This run uses the IHP SG13G2 PDK with a modified .lib file. The gates' delay, capacitance and power values were changed, so the results differ from those of the original IHP SG13G2. The other PDK files (.lef, .gds, wire RC) are unchanged.

File: config.mk
export PLATFORM = ihp-sg13g2
export DESIGN_NAME = main_decoder
export DESIGN_NICKNAME = d
export VERILOG_FILES = /design/src/rtl/legv8_pkg.sv /design/src/rtl/main_decoder_comb.sv /design/src/rtl/main_decoder.sv
export SDC_FILE = /design/constraint.sdc
export NUM_CORES = 1
export LEC_CHECK = 0
export BUFFER_PORTS_ARGS = -buffer_cell sg13g2_buf_4
export CORE_AREA = 18 18 81 84
export CTS_BUF_LIST = sg13g2_buf_4
export DETAILED_ROUTE_END_ITERATION = 8
export DIE_AREA = 0 0 99 102
export LIB_FILES = /design/modified/sg13g2_stdcell_typ_1p20V_25C.lib
export SLEW_MARGIN = 5
export SYNTH_ARGS = -nofsm -noshare
export SYNTH_HDL_FRONTEND = slang
export SYNTH_SLANG_ARGS = --single-unit
File: constraint.sdc
create_clock -name clk -period 0.83 [get_ports clk]
set_input_delay 0.083 -clock clk [delete_from_list [all_inputs] [get_ports clk]]
set_output_delay 0.083 -clock clk [all_outputs]
set_load 0.05 [all_outputs]
File: src/rtl/legv8_pkg.sv
// rtl/legv8_pkg.sv - LEGv8 opcode constants and main-decoder control word type
package legv8_pkg;

  localparam logic [10:0] OP_LDUR = 11'b111_1100_0010;
  localparam logic [10:0] OP_STUR = 11'b111_1100_0000;
  localparam logic [10:0] OP_ADD  = 11'b100_0101_1000;
  localparam logic [10:0] OP_SUB  = 11'b110_0101_1000;
  localparam logic [10:0] OP_AND  = 11'b100_0101_0000;
  localparam logic [10:0] OP_ORR  = 11'b101_0101_0000;

  // CBZ carries a register field in Op[2:0], so it is matched by mask/value.
  localparam logic [10:0] OP_CBZ_MASK = 11'b111_1111_1000;
  localparam logic [10:0] OP_CBZ_VAL  = 11'b101_1010_0000;

  typedef enum logic [1:0] {
    ALUOP_ADD   = 2'b00,
    ALUOP_CBZ   = 2'b01,
    ALUOP_RTYPE = 2'b10
  } aluop_e;

  typedef struct packed {
    logic   reg2loc;
    logic   alusrc;
    logic   memtoreg;
    logic   regwrite;
    logic   memread;
    logic   memwrite;
    logic   branch;
    aluop_e aluop;
  } ctrl_t;

  localparam ctrl_t CTRL_NOP = '{1'b0, 1'b0, 1'b0, 1'b0, 1'b0, 1'b0, 1'b0, ALUOP_ADD};

endpackage

File: src/rtl/main_decoder_comb.sv
// rtl/main_decoder_comb.sv - combinational LEGv8 opcode to control word decode
module main_decoder_comb
  import legv8_pkg::*;
(
  input  logic [10:0] Op,
  output ctrl_t       o_ctrl
);

  ctrl_t w_ctrl;
  logic  w_is_cbz;

  // Masking clears Op[2:0] before the compare, so unknown register bits still hit CBZ.
  assign w_is_cbz = ((Op & OP_CBZ_MASK) == OP_CBZ_VAL);

  always_comb begin
    w_ctrl = CTRL_NOP;
    case (Op) inside
      OP_LDUR: begin
        w_ctrl.alusrc   = 1'b1;
        w_ctrl.memtoreg = 1'b1;
        w_ctrl.regwrite = 1'b1;
        w_ctrl.memread  = 1'b1;
        w_ctrl.aluop    = ALUOP_ADD;
      end
      OP_STUR: begin
        w_ctrl.reg2loc  = 1'b1;
        w_ctrl.alusrc   = 1'b1;
        w_ctrl.memwrite = 1'b1;
        w_ctrl.aluop    = ALUOP_ADD;
      end
      OP_ADD, OP_SUB, OP_AND, OP_ORR: begin
        w_ctrl.regwrite = 1'b1;
        w_ctrl.aluop    = ALUOP_RTYPE;
      end
      default: begin
        if (w_is_cbz) begin
          w_ctrl.reg2loc = 1'b1;
          w_ctrl.branch  = 1'b1;
          w_ctrl.aluop   = ALUOP_CBZ;
        end
      end
    endcase
  end

  assign o_ctrl = w_ctrl;

endmodule

File: src/rtl/main_decoder.sv
// rtl/main_decoder.sv - registered LEGv8 main control decoder
module main_decoder
  import legv8_pkg::*;
(
  input  logic        clk,
  input  logic        reset,
  input  logic [10:0] Op,
  output logic        Reg2Loc,
  output logic        ALUSrc,
  output logic        MemtoReg,
  output logic        RegWrite,
  output logic        MemRead,
  output logic        MemWrite,
  output logic        Branch,
  output logic [1:0]  ALUOp
);

  ctrl_t w_ctrl;
  ctrl_t r_ctrl;

  main_decoder_comb u_comb (
    .Op     (Op),
    .o_ctrl (w_ctrl)
  );

  always_ff @(posedge clk) begin
    if (reset) begin
      r_ctrl <= CTRL_NOP;
    end else begin
      r_ctrl <= w_ctrl;
    end
  end

  assign Reg2Loc  = r_ctrl.reg2loc;
  assign ALUSrc   = r_ctrl.alusrc;
  assign MemtoReg = r_ctrl.memtoreg;
  assign RegWrite = r_ctrl.regwrite;
  assign MemRead  = r_ctrl.memread;
  assign MemWrite = r_ctrl.memwrite;
  assign Branch   = r_ctrl.branch;
  assign ALUOp    = r_ctrl.aluop;

endmodule

File: ihp-sg13g2_excerpts/config.mk
# Some lines of ihp-sg13g2/config.mk
# The design's config.mk overrides what is set with ?=.
export DONT_USE_CELLS += \
sg13g2_lgcp_1 \
sg13g2_sighold \
sg13g2_slgcp_1 \
sg13g2_dfrbp_2
export CORE_MARGIN ?= 17.5
export PLACE_DENSITY ?= 0.65
export MIN_ROUTING_LAYER    ?= Metal2
export MAX_ROUTING_LAYER    ?= Metal5
File: ihp-sg13g2_excerpts/tech.lef
# Some lines of ihp-sg13g2/lef/sg13g2_tech.lef
LAYER Metal2
  TYPE ROUTING ;
  DIRECTION VERTICAL ;
  PITCH 0.48 ;
  WIDTH 0.20 ;
END Metal2
LAYER Metal3
  TYPE ROUTING ;
  DIRECTION HORIZONTAL ;
  PITCH 0.42 ;
  WIDTH 0.20 ;
END Metal3
LAYER Metal4
  TYPE ROUTING ;
  DIRECTION VERTICAL ;
  PITCH 0.48 ;
  WIDTH 0.20 ;
END Metal4
LAYER Metal5
  TYPE ROUTING ;
  DIRECTION HORIZONTAL ;
  PITCH 0.42 ;
  WIDTH 0.20 ;
END Metal5
# Some lines of ihp-sg13g2/lef/sg13g2_stdcell.lef
SITE CoreSite
  CLASS CORE ;
  SIZE 0.48 BY 3.78 ;
END CoreSite
File: ihp-sg13g2_excerpts/setRC.tcl
# Some lines of ihp-sg13g2/setRC.tcl
# Resistance in kohm and capacitance in pF, per um of wire. Final timing uses extracted values instead.
set_layer_rc -layer Metal2 -resistance 2.53519E-03 -capacitance 1.69121E-04
set_layer_rc -layer Metal3 -resistance 1.54329E-03 -capacitance 1.82832E-04
set_layer_rc -layer Metal4 -resistance 6.31424E-04 -capacitance 1.66454E-04
set_layer_rc -layer Metal5 -resistance 6.84051E-04 -capacitance 8.57431E-05
set_wire_rc -signal -resistance 2.07259E-03 -capacitance 1.73072E-04
set_wire_rc -clock -resistance 2.48603E-03 -capacitance 1.44812E-04
File: ihp-sg13g2_excerpts/modified/cells.lib
/* modified .lib: these are not the original PDK's values */
/* Excerpt of the modified library that the flow read. Cells: for some kinds of gate, the type with
   the most instances after synthesis (run 1). It also covers part of the worst setup path after
   synthesis (run 1). Delay tables are given for some arcs of that path, cut to the rows and columns
   near its slews and loads. Further tables are examples, with their first few index points only.
   Everything else is left out. */
/* /design/modified/sg13g2_stdcell_typ_1p20V_25C.lib (modified) */
library (sg13g2_stdcell_typ_1p20V_25C) {
  delay_model : table_lookup;
  capacitive_load_unit (1,pf);
  leakage_power_unit : "1pW";
  time_unit : "1ns";
  voltage_unit : "1V";
  input_threshold_pct_fall : 50;
  input_threshold_pct_rise : 50;
  nom_voltage : 1.2;
  output_threshold_pct_fall : 50;
  output_threshold_pct_rise : 50;
  slew_lower_threshold_pct_fall : 20;
  slew_lower_threshold_pct_rise : 20;
  slew_upper_threshold_pct_fall : 80;
  slew_upper_threshold_pct_rise : 80;
  power_lut_template (POWER_7x7ds1) {
    variable_1 : input_transition_time;
    variable_2 : total_output_net_capacitance;
  }
  lu_table_template (TIMING_DELAY_7x7ds1) {
    variable_1 : input_net_transition;
    variable_2 : total_output_net_capacitance;
  }
  power_lut_template (passive_POWER_7x1ds1) {
    variable_1 : input_transition_time;
  }
  cell (sg13g2_a21oi_1) {
    area : 9.072;
    cell_leakage_power : 105.319;
    pin (Y) {
      direction : "output";
      function : "!((A1*A2)+B1)";
      timing () {
        related_pin : "A1";
        timing_sense : negative_unate;
        timing_type : combinational;
        cell_rise (TIMING_DELAY_7x7ds1) {
          index_1 ("0.0186, 0.0966");
          index_2 ("0.001, 0.0234, 0.039");
          values ( \
            "0.0473793, 0.18049, 0.271423", \
            "0.0733743, 0.213274, 0.304635" \
          );
        }
      }
    }
    pin (A1) {
      direction : "input";
      capacitance : 0.00388796;
      rise_capacitance : 0.00385184;
      fall_capacitance : 0.00392408;
    }
    pin (A2) {
      direction : "input";
      capacitance : 0.00393384;
      rise_capacitance : 0.00399361;
      fall_capacitance : 0.00387408;
    }
    pin (B1) {
      direction : "input";
      capacitance : 0.00371299;
      rise_capacitance : 0.00380395;
      fall_capacitance : 0.00362205;
    }
  }
  cell (sg13g2_buf_1) {
    area : 7.2576;
    cell_leakage_power : 68.3965;
    pin (X) {
      direction : "output";
      function : "A";
      timing () {
        related_pin : "A";
        timing_sense : positive_unate;
        timing_type : combinational;
        cell_rise (TIMING_DELAY_7x7ds1) {
          index_1 ("0.0186, 0.0966, 0.174");
          index_2 ("0.001, 0.0234, 0.039");
          values ( \
            "0.0760424, 0.176432, 0.243103", \
            "0.126951, 0.228319, 0.295099", \
            "0.158796, 0.261292, 0.327945" \
          );
        }
      }
    }
    pin (A) {
      direction : "input";
      capacitance : 0.00242183;
      rise_capacitance : 0.00245322;
      fall_capacitance : 0.00239043;
    }
  }
  cell (sg13g2_dfrbpq_1) {
    area : 48.9888;
    cell_leakage_power : 398.202;
    pin (Q) {
      direction : "output";
      function : "IQ";
      timing () {
        related_pin : "CLK";
        timing_sense : non_unate;
        timing_type : rising_edge;
        cell_rise (TIMING_DELAY_7x7ds1) {
          index_1 ("0.0186, 0.0966");
          index_2 ("0.001, 0.0234, 0.039");
          values ( \
            "0.156312, 0.221556, 0.264872", \
            "0.193883, 0.259702, 0.303134" \
          );
        }
      }
    }
    pin (CLK) {
      direction : "input";
      capacitance : 0.00299125;
      rise_capacitance : 0.0032069;
      fall_capacitance : 0.00273967;
      internal_power () {
        rise_power (passive_POWER_7x1ds1) {
          index_1 ("0.0186, 0.0966");
          values ( \
            "0.0124829, 0.0120464" \
          );
        }
      }
    }
    pin (D) {
      direction : "input";
      capacitance : 0.00153319;
      rise_capacitance : 0.00152229;
      fall_capacitance : 0.0015441;
    }
    pin (RESET_B) {
      direction : "input";
      capacitance : 0.00549359;
      rise_capacitance : 0.00550432;
      fall_capacitance : 0.00548465;
    }
    ff (IQ,IQN) {
      clear : "RESET_B'";
      clocked_on : "CLK";
      next_state : "D";
    }
  }
  cell (sg13g2_inv_1) {
    area : 5.4432;
    cell_leakage_power : 45.9923;
    pin (Y) {
      direction : "output";
      function : "!(A)";
      timing () {
        related_pin : "A";
        timing_sense : negative_unate;
        timing_type : combinational;
        cell_rise (TIMING_DELAY_7x7ds1) {
          index_1 ("0.0186, 0.0966");
          index_2 ("0.001, 0.0234, 0.039");
          values ( \
            "0.0222099, 0.0916887, 0.138388", \
            "0.0430201, 0.137569, 0.186129" \
          );
        }
      }
    }
    pin (A) {
      direction : "input";
      capacitance : 0.00424383;
      rise_capacitance : 0.00432042;
      fall_capacitance : 0.00416725;
    }
  }
  cell (sg13g2_nand3_1) {
    area : 9.072;
    pin (Y) {
      direction : "output";
      function : "!(A*B*C)";
      timing () {
        related_pin : "C";
        timing_sense : negative_unate;
        timing_type : combinational;
        cell_fall (TIMING_DELAY_7x7ds1) {
          index_1 ("0.0186, 0.0966, 0.174");
          index_2 ("0.001, 0.0234");
          values ( \
            "0.0868697, 0.29262", \
            "0.125997, 0.34012", \
            "0.151831, 0.380278" \
          );
        }
      }
    }
    pin (A) {
      direction : "input";
      capacitance : 0.00429086;
      rise_capacitance : 0.00434445;
      fall_capacitance : 0.00423726;
    }
    pin (B) {
      direction : "input";
      capacitance : 0.00448414;
      rise_capacitance : 0.00464122;
      fall_capacitance : 0.00432706;
    }
    pin (C) {
      direction : "input";
      capacitance : 0.00443896;
      rise_capacitance : 0.00461937;
      fall_capacitance : 0.00425855;
    }
  }
  cell (sg13g2_nand4_1) {
    area : 10.8864;
    cell_leakage_power : 72.3417;
    pin (Y) {
      direction : "output";
      function : "!(A*B*C*D)";
      internal_power () {
        related_pin : "D";
        rise_power (POWER_7x7ds1) {
          index_1 ("0.0186, 0.0966, 0.174");
          index_2 ("0.001, 0.0234, 0.039");
          values ( \
            "0.0024789, 0.00243908, 0.00243624", \
            "0.00226415, 0.00235072, 0.00229656", \
            "0.00228819, 0.00229161, 0.00231849" \
          );
        }
      }
    }
    pin (A) {
      direction : "input";
      capacitance : 0.00427783;
      rise_capacitance : 0.00432468;
      fall_capacitance : 0.00423097;
    }
    pin (B) {
      direction : "input";
      capacitance : 0.00448541;
      rise_capacitance : 0.0046294;
      fall_capacitance : 0.0043414;
    }
    pin (C) {
      direction : "input";
      capacitance : 0.00451331;
      rise_capacitance : 0.00467625;
      fall_capacitance : 0.00435038;
    }
    pin (D) {
      direction : "input";
      capacitance : 0.00446902;
      rise_capacitance : 0.00465069;
      fall_capacitance : 0.00428736;
    }
  }
  cell (sg13g2_nor2_1) {
    area : 7.2576;
    cell_leakage_power : 62.1926;
    pin (Y) {
      direction : "output";
      function : "!(A+B)";
      internal_power () {
        related_pin : "B";
        rise_power (POWER_7x7ds1) {
          index_1 ("0.0186, 0.0966");
          index_2 ("0.001, 0.0234");
          values ( \
            "0.00199674, 0.00237021", \
            "0.00192217, 0.00214379" \
          );
        }
      }
    }
    pin (A) {
      direction : "input";
      capacitance : 0.00377044;
      rise_capacitance : 0.0037351;
      fall_capacitance : 0.00380578;
    }
    pin (B) {
      direction : "input";
      capacitance : 0.00361963;
      rise_capacitance : 0.00371103;
      fall_capacitance : 0.00352822;
    }
  }
  cell (sg13g2_nor2b_2) {
    area : 12.7008;
    pin (Y) {
      direction : "output";
      function : "!(A+!B_N)";
      timing () {
        related_pin : "B_N";
        timing_sense : positive_unate;
        timing_type : combinational;
        cell_rise (TIMING_DELAY_7x7ds1) {
          index_1 ("0.0186, 0.0966");
          index_2 ("0.001, 0.0468, 0.078");
          values ( \
            "0.119407, 0.325253, 0.461746", \
            "0.177208, 0.383233, 0.520159" \
          );
        }
      }
    }
    pin (A) {
      direction : "input";
      capacitance : 0.00703285;
      rise_capacitance : 0.0072267;
      fall_capacitance : 0.00683901;
    }
    pin (B_N) {
      direction : "input";
      capacitance : 0.00332378;
      rise_capacitance : 0.00337902;
      fall_capacitance : 0.00326854;
    }
  }
  cell (sg13g2_nor3_1) {
    area : 9.072;
    pin (Y) {
      direction : "output";
      function : "!(A+B+C)";
      timing () {
        related_pin : "B";
        timing_sense : negative_unate;
        timing_type : combinational;
        cell_rise (TIMING_DELAY_7x7ds1) {
          index_1 ("0.0966, 0.174, 0.3294");
          index_2 ("0.001, 0.0234, 0.039");
          values ( \
            "0.146654, 0.454319, 0.66276", \
            "0.170883, 0.494202, 0.702766", \
            "0.20283, 0.570344, 0.784031" \
          );
        }
      }
    }
    pin (A) {
      direction : "input";
      capacitance : 0.00373362;
      rise_capacitance : 0.00368296;
      fall_capacitance : 0.00378426;
    }
    pin (B) {
      direction : "input";
      capacitance : 0.0037476;
      rise_capacitance : 0.00373569;
      fall_capacitance : 0.00375953;
    }
    pin (C) {
      direction : "input";
      capacitance : 0.00359446;
      rise_capacitance : 0.00369046;
      fall_capacitance : 0.00349846;
    }
  }
  cell (sg13g2_tiehi) {
    area : 7.2576;
    cell_leakage_power : 77.2279;
    pin (L_HI) {
      direction : "output";
      function : "1";
    }
  }
}
Results with the modified .lib:
The excerpt's cells in the synthesized netlist (run 1)
instances and area
  cell type        count  area (µm²)
  dfrbpq_1         7      342.9
  nor2_1           4      29.0
  nor2b_2          3      38.1
  nand4_1          3      32.7
  nand3_1          3      27.2
  a21oi_1          2      18.1
  nor3_1           2      18.1
  buf_1            2      14.5
  inv_1            2      10.9
  tiehi            1      7.3
  other types (4)  5      47.2
  total            34     586.1

Worst setup path after synthesis (run 1), arc by arc
Ideal clock, no wire load.

start of the path
  kind = input to register
  arrival at the input port = 0.0830 ns

arc by arc
  cell type  arc       edges         input slew (ns)  load capacitance (pF)  cell delay (ns)  output arrival (ns)
  nor2b_2    B_N to Y  rise to rise  0.0000           0.0093                 0.1428           0.2258
  nand3_1    C to Y    rise to fall  0.0860           0.0188                 0.2895           0.5153
  nor3_1     B to Y    fall to rise  0.2712           0.0015                 0.1990           0.7143

end of the path
  data arrival time = 0.7143 ns
  data required time = 0.6757 ns
  setup slack = -0.0387 ns

Results with the modified .lib:
==> out/metrics.cfg, run 1 <==
[cells_and_area]
area_growth_pct=91.3
regArea_sq_um=343
fill_cells=279
multiInputGateArea_sq_um=229
final_util=0.280
drive_gt1_frac=0.466
nNetsFinal=87
n_antenna_cell=0

[synthesis]
synthTopCellsByArea=dfrbpq_1, nor2b_2, nand4_1
yosysUniqueCellTypes=14
synth_top_area_cell=dfrbpq_1
avgSynthCellArea_sq_um=17.2
synthesis.area_sq_um=586
seq_area_frac_synth=0.585
syn_inst=34
ys_ff_latch=7
yosys.area.top_type_share=0.585
ys_warn_count=1

[global_route]
grt_pass1_vias=376
grt_overflow_total=0
grt_pass1_wl_um=2250
track_usage=0.0218
grt_max_degree=6
antenna_found_initial=0

[sta]
hold_viol_final=0
rsz0062_at_grt=yes
fin_crit_sh=1.01
setup_viol=2
slew_viol_final=0
post-route-min-period_ns=0.841
max_slew_margin=0.881
tightest_slew_ns=0.298
clock.fmax_mhz=1190
drv_fanout=0
final.setup.worst_slack_ns=-0.0110

[drt]
routedLengthmetal2_um=558
metal3_length_um=858
dr.pass1.iters=4
drc=0
dr_total_vias=330
avgRoutedWirePerCell_um=19.7
routed-wl-metal4_um=18
drtAntennaViolNets=0
drt_iter0_drc=22
drt_wl_total_um=1440
routed_via_density=4.52

[clock_network]
clk_pin_slew_ns=0.05
htreeDepth=1
cts_sinks=7
tritoncts=built
cts_buffers=3
root_buffer=buf_4
clk_path_buf_depth=2

[run_status]
status=finished with violations
violations=negative setup slack

[power]
vdd_drop_max_v=0.00294
switchingPower_uw=113
power.share.switching=0.125
p_seq_frac=0.569
power_frac_comb=0.107
power.density_mw_per_mm2=805
power_leakage_nw=239
p_int_uw=789
pwr-share-clk=0.325

[worst_setup_path]
path_class=in2reg
arrival_ns=0.98
cp-end-kind=flop
cp-start-kind=primary input
setup.worst_path.start=Op[7]
worstPathRequired_ns=0.97
crit_fanout=4

[placement]
pre_cts_ws_ns=-0.270
gp_congestion=0.514
io_buffers=21

[die]
die_width_um=99
fp.dieH_um=102
tap_cells=0
std_cell_rows=17
io-pin-count=22
dieArea_sq_mm=0.0101
fp.coreArea_sq_mm=0.00401
start_util=0.146

[hold_path]
min_from=Op[1]
hold_path_class=in2reg

[flow_run]
maxCapViolations=0

-- cell families (layout without fill, tap and decap cells) --
logic type	Yosys count	in the layout	synth area share
and+or+nand+nor	20	20	0.328
DFF	7	7	0.585
buffers and inverters	4	37	0.0433
other	1	7	0.0124
AOI/OAI and AO/OA	2	2	0.0310
-- final cells by class --
cell class,instances,share of cell area
sequential,7,0.306
timing repair buffer,31,0.383
clock buffer,4,0.0518
inverter,2,0.00971
tie,7,0.0453
multi-input combinational,22,0.204
-- worst paths after layout --
| path | to | slack (ns) | cells after the start |
|---|---|---|---|
| worst min-delay path | MemWrite | 0.05 | 2 |
| worst max-delay path | Reg2Loc | -0.01 | 5 |
-- routing by layer --
| layer | up-vias | GRT usage | part of all wire |
|---|---|---|---|
| Metal5 | - | 0 | 0 |
| Metal4 | 0 | 0 | 0.013 |
| Metal3 | 4 | 0.0472 | 0.60 |
| Metal2 | 137 | 0.0386 | 0.39 |
| Metal1 | 189 | - | - |
-- power by group through the flow --
stage | registers, mW | logic, mW | clock network (mW)
floorplan | 0.522 | 0.0237 | 0
global placement | 0.521 | 0.0755 | 0
detailed placement | 0.521 | 0.0771 | 0
CTS | 0.513 | 0.0773 | 0.300
global route | 0.512 | 0.103 | 0.320
finish | 0.513 | 0.0964 | 0.293
-- synth_stat cells (all sizes together) --
master,count
nor2b,5
dfrbpq,7
nand4,3
nand2b,1
a21oi,2
buf,2
nand2,1
nand3,3
nor2,4
tiehi,1
inv,2
nand3b,1
nor3,2
-- what timing repair did --
action / CTS / global route
hold buffers: 0 / 0
setup buffers: 0 / 3
gates resized for setup: 0 / 9
endpoints found under the setup margin: 0 / 5
hold endpoints to repair: 0 / 0
-- cell usage in the layout (no fill, tap or decap), drive strengths merged --
master,instances
nor3,2
buf,35
nand2,1
inv,2
tiehi,7
nor2b,5
a21oi,2
dfrbpq,7
nand3b,1
nand2b,1
nand3,3
nand4,3
nor2,4
-- registers in the layout, indices dropped and copies added, names as in the netlist --
register  count
MemWrite      1
MemRead       1
ALUOp         1
ALUSrc        1
Reg2Loc       1
RegWrite      1
Branch        1
-- per-stage QoR --
stage	setup TNS [ns]	std cells	power, mW	cell area (sq um)	hold slack [ns]
CTS	0	70	0.890	1030	0.0521
global route	-0.130	73	0.935	1120	0.0454
detailed placement	-1.55	66	0.598	971	0.327
floorplan	-0.0732	40	0.546	630	0.156
global placement	-1.36	66	0.597	971	0.317
finish	-0.0160	73	0.902	1120	0.0488
-- critical path, stage by stage --
cell	delay, ns
buf_16	0.07
nor2b_2	0.17
nand3_1	0.32
buf_2	0.25
a21oi_1	0.07
Power figures use the tool's default switching activity.
==> run 2, diff against run 1 <==
CORE_AREA = 20 20 83 86   (was 18 18 81 84)
DIE_AREA = 0 0 103 106   (was 0 0 99 102)
Results with the modified .lib:
==> out/metrics.cfg, run 2 (synthesis results as in run 1) <==
[worst_setup_path]
cp_cell_sequence=buf_4 -> nor2b_2 -> nand3_1 -> buf_2 -> nor3_2
crit_fanout=3
setup.worst_path.start=Op[8]
critPathSlowestCell=buf_2
crit_buf_inv=2
cp-end-kind=flop
critical-path-top-delay-family=simple AND/OR/NAND/NOR gates
crit_path_max_incr_delay_ns=0.22
cp-start-kind=primary input
arrival_ns=0.93
path_class=in2reg
worstPathRequired_ns=0.95

[clock_network]
clk_path_buf_depth=2
clk_pin_slew_ns=0.05
tritoncts=built
htreeDepth=1
cts_buffers=3
root_buffer=buf_4
cts_sinks=7

[placement]
dpl.hpwl_um=1210
dpl_cell_area_sq_um=971
gp_congestion=0.549
pre_cts_ws_ns=-0.263
io_buffers=21

[sta]
setup_viol=0
tightest_slew_ns=0.209
slew_viol_final=0
hold_ws_ns=0.0358
max_slew_margin=0.917
final.setup.worst_slack_ns=0.0247
fin_crit_sh=0.970
hold_viol_final=0
clock.fmax_mhz=1240
post-route-min-period_ns=0.805
drv_fanout=0

[run_status]
status=finished, final reports clean

[drt]
routed_via_density=4.53
routed-wl-metal4_um=0
metal3_length_um=881
dr.pass1.iters=2
drt_iter0_drc=8
drc=0
drtAntennaViolNets=0
routedLengthmetal2_um=577
avgRoutedWirePerCell_um=19.7
drt_wl_total_um=1460
dr_total_vias=335

[power]
power.density_mw_per_mm2=829
power_leakage_nw=219
total_power_uw=892
vdd_drop_max_v=0.00128

[die]
fp.coreArea_sq_mm=0.00377
io-pin-count=22
die_width_um=103
fp.dieH_um=106
start_util=0.155
std_cell_rows=16
dieArea_sq_mm=0.0109
tap_cells=0

[cells_and_area]
fin_area_sq_mm=0.00108
drive_gt1_frac=0.405
layout_common_cells=buf_4, buf_1, dfrbpq_1, tiehi, nor2_1
nNetsFinal=88
fill_cells=273
area_growth_pct=83.6
multiInputGateArea_sq_um=218
layout_commonest_cell=buf_4
regArea_sq_um=343
n_antenna_cell=0

[global_route]
grt_max_degree=6
antenna_found_initial=0
grt_pass1_vias=346
track_usage=0.0196
grt_overflow_total=0
grt_pass1_wl_um=2120

[flow_run]
maxCapViolations=0

[hold_path]
hold_path_class=in2reg
min_from=Op[1]

==> run 2: cell count changes in the layout (fill, tap and decap cells not counted), sizes merged <==
cell  delta
buf      +1
==> run 2: power breakdown <==
group / internal (mW) / switching, mW / total, mW
clock: 0.211 / 0.0840 / 0.295
sequential: 0.513 / 0.0000836 / 0.513
combinational: 0.0530 / 0.0305 / 0.0835
==> run 2: final timing paths <==
check	endpoint	slack, ns	cells past startpoint
setup / recovery	MemWrite	0.02	5
hold / removal	MemWrite	0.04	2
==> run 2: layout make-up <==
cell class | instances | share of cell area
Multi-Input combinational cell | 22 | 0.202
Sequential cell | 7 | 0.319
Timing Repair Buffer | 32 | 0.368
Clock buffer | 4 | 0.0540
Inverter | 2 | 0.0101
Tie cell | 7 | 0.0472
==> run 2: per-layer routing <==
metal   GRT usage  part of all wire
Metal3     0.0375              0.60
Metal5          0                 0
Metal4          0                 0
Metal2     0.0409              0.40
==> run 2: repair_timing <==
action / CTS / global route
hold buffers: 0 / 0
setup buffers: 0 / 4
setup endpoints to repair: 0 / 5
gates resized for setup: 0 / 3
==> run 2: metrics by stage <==
step | TNS [ns] | instances | util
final | 0 | 74 | 0.285
after global routing | -0.00955 | 74 | 0.285
after CTS | 0 | 70 | 0.273
after detailed placement | -1.50 | 66 | 0.257
after global placement | -1.34 | 66 | 0.257
after floorplan | -0.0732 | 40 | -
==> run 3, diff against run 2 <==
ABC_AREA = 1   (was unset)
Results with the modified .lib:
==> out/metrics.cfg, run 3 <==
[worst_setup_path]
crit_fanout=3
crit_buf_inv=4
cp-start-kind=primary input
critical-path-top-delay-family=simple AND/OR/NAND/NOR gates
worstPathRequired_ns=0.98
cp_cell_sequence=buf_16 -> inv_4 -> nor2_2 -> nand2_2 -> nor2b_2 -> nand3_1 -> buf_1 -> inv_1
crit_path_max_incr_delay_ns=0.23
critPathSlowestCell=nand3_1
path_class=in2reg
arrival_ns=1.02
cp-end-kind=flop
crit_cells=8

[clock_network]
clk_pin_slew_ns=0.06
htreeDepth=1
cts_buffers=3
tritoncts=built
clk_path_buf_depth=2
root_buffer=buf_4
cts_sinks=7

[sta]
post-route-min-period_ns=0.866
slew_viol_final=0
fin_crit_sh=1.04
hold_viol_final=0
final.setup.worst_slack_ns=-0.0355
setup_viol=1
max_slew_margin=0.912
tightest_slew_ns=0.220
drv_fanout=0
rsz0062_at_grt=yes
clock.fmax_mhz=1160
hold_ws_ns=0.118

[drt]
metal3_length_um=790
drt_iter0_drc=30
drt_wl_total_um=1570
dr_total_vias=368
dr.pass1.iters=4
avgRoutedWirePerCell_um=18.3
drc=0
routed-wl-metal4_um=0
routed_via_density=4.28
drtAntennaViolNets=0
routedLengthmetal2_um=779

[cells_and_area]
n_antenna_cell=0
fill_cells=251
drive_gt1_frac=0.395
layout_commonest_cell=buf_4
area_growth_pct=88.6
layout_common_cells=buf_4, buf_1, dfrbpq_1, tiehi, inv_1
nNetsFinal=100

[synthesis]
synth.most_common_cell=inv_1
syn_inst=46
ys_warn_count=1
synthFlopType=dfrbpq_1
avgSynthCellArea_sq_um=14.5
synth_top_area_cell=dfrbpq_1
ys_top_cells_by_count=inv_1, dfrbpq_1, nand2_1, nand3_1, nor2_1
ys_ff_latch=7
seq_area_frac_synth=0.515
synthesis.area_sq_um=666
yosysUniqueCellTypes=16
synthTopCellsByArea=dfrbpq_1, inv_1, nand3_1
yosys.area.top_type_share=0.515

[global_route]
grt_overflow_total=0
grt_pass1_vias=371
grt_max_degree=5
antenna_found_initial=0
grt_pass1_wl_um=2410
track_usage=0.0223

[die]
io-pin-count=22
fp.coreArea_sq_mm=0.00377
fp.dieH_um=106
start_util=0.176
die_width_um=103
tap_cells=0
dieArea_sq_mm=0.0109
std_cell_rows=16

[power]
p_int_uw=802
power_leakage_nw=209
p_seq_frac=0.552
pwr-share-clk=0.322
switchingPower_uw=127
power.share.switching=0.137
power_frac_comb=0.126
total_power_uw=929
power.density_mw_per_mm2=740
vdd_drop_max_v=0.000942

[placement]
gp_congestion=0.523
io_buffers=21

[hold_path]
hold_path_end=RegWrite
hold_path_class=in2reg
hold_path_depth=3
min_from=reset

[flow_run]
maxCapViolations=0

[run_status]
status=finished with violations
violations=negative setup slack

==> run 3: changes by cell type after synthesis, sizes merged, moves of 2 or more <==
cell,change
nor2b,-2
nand4,-3
inv,+7
nand2,+5
nor2,+3
==> run 3: layout make-up <==
| cell class | instances | area [sq um] | share of cell area |
|---|---|---|---|
| sequential | 7 | 343 | 0.273 |
| tie | 7 | 50.8 | 0.0405 |
| timing repair buffer | 32 | 486 | 0.387 |
| inverter | 9 | 67.1 | 0.0535 |
| clock buffer | 4 | 58.1 | 0.0462 |
| multi-input combinational | 27 | 250 | 0.199 |
==> run 3: worst max path at each step <==
stage	from	endpoint	slack, ns
floorplan	Op[6]	MemWrite	-0.09
global placement	Op[6]	MemRead	-0.28
detailed placement	Op[6]	MemWrite	-0.33
CTS	Op[7]	ALUSrc	-0.05
global route	Op[10]	MemWrite	-0.10
finish	Op[7]	ALUSrc	-0.04
==> run 3: stage by stage <==
stage | setup WS, ns | instances | cell area, sq um | utilization | setup TNS [ns]
after detailed placement | -0.328 | 81 | 1090 | 0.288 | -1.79
after global routing | -0.102 | 86 | 1260 | 0.333 | -0.317
after global placement | -0.278 | 81 | 1090 | 0.288 | -1.63
after CTS | -0.0456 | 86 | 1220 | 0.322 | -0.0679
final | -0.0355 | 86 | 1260 | 0.333 | -0.0355
after floorplan | -0.0907 | 52 | 722 | - | -0.250
==> run 3: power by group through the flow <==
stage                     Sequential (mW)  Combinational [mW]  Clock (mW)
after floorplan                     0.522              0.0253           0
after global placement              0.521              0.0881           0
after detailed placement            0.521              0.0894           0
after CTS                           0.512               0.106       0.305
after global routing                0.512               0.125       0.324
final                               0.513               0.117       0.299
==> run 3: per-layer routing <==
layer   track usage  vias to the layer above  share of wire
Metal5            0                        -              0
Metal4            0                        0              0
Metal1            -                      216              -
Metal3       0.0342                        0           0.50
Metal2       0.0584                      152           0.50
==> run 3: repair_timing <==
action | 4_1_cts | 5_1_grt
pin swaps | 5 | 4
gates resized for setup | 5 | 3
setup endpoints to repair | 3 | 6
setup buffers | 1 | 0
hold endpoints to repair | 0 | 0
hold buffers | 0 | 0
==> run 3: cell families after synthesis <==
| logic type | Yosys count | share of synthesized area |
|---|---|---|
| buf+inv | 11 | 0.0981 |
| simple gates | 23 | 0.322 |
| compound gates | 4 | 0.0545 |
| flops | 7 | 0.515 |
| other cells | 1 | 0.0109 |
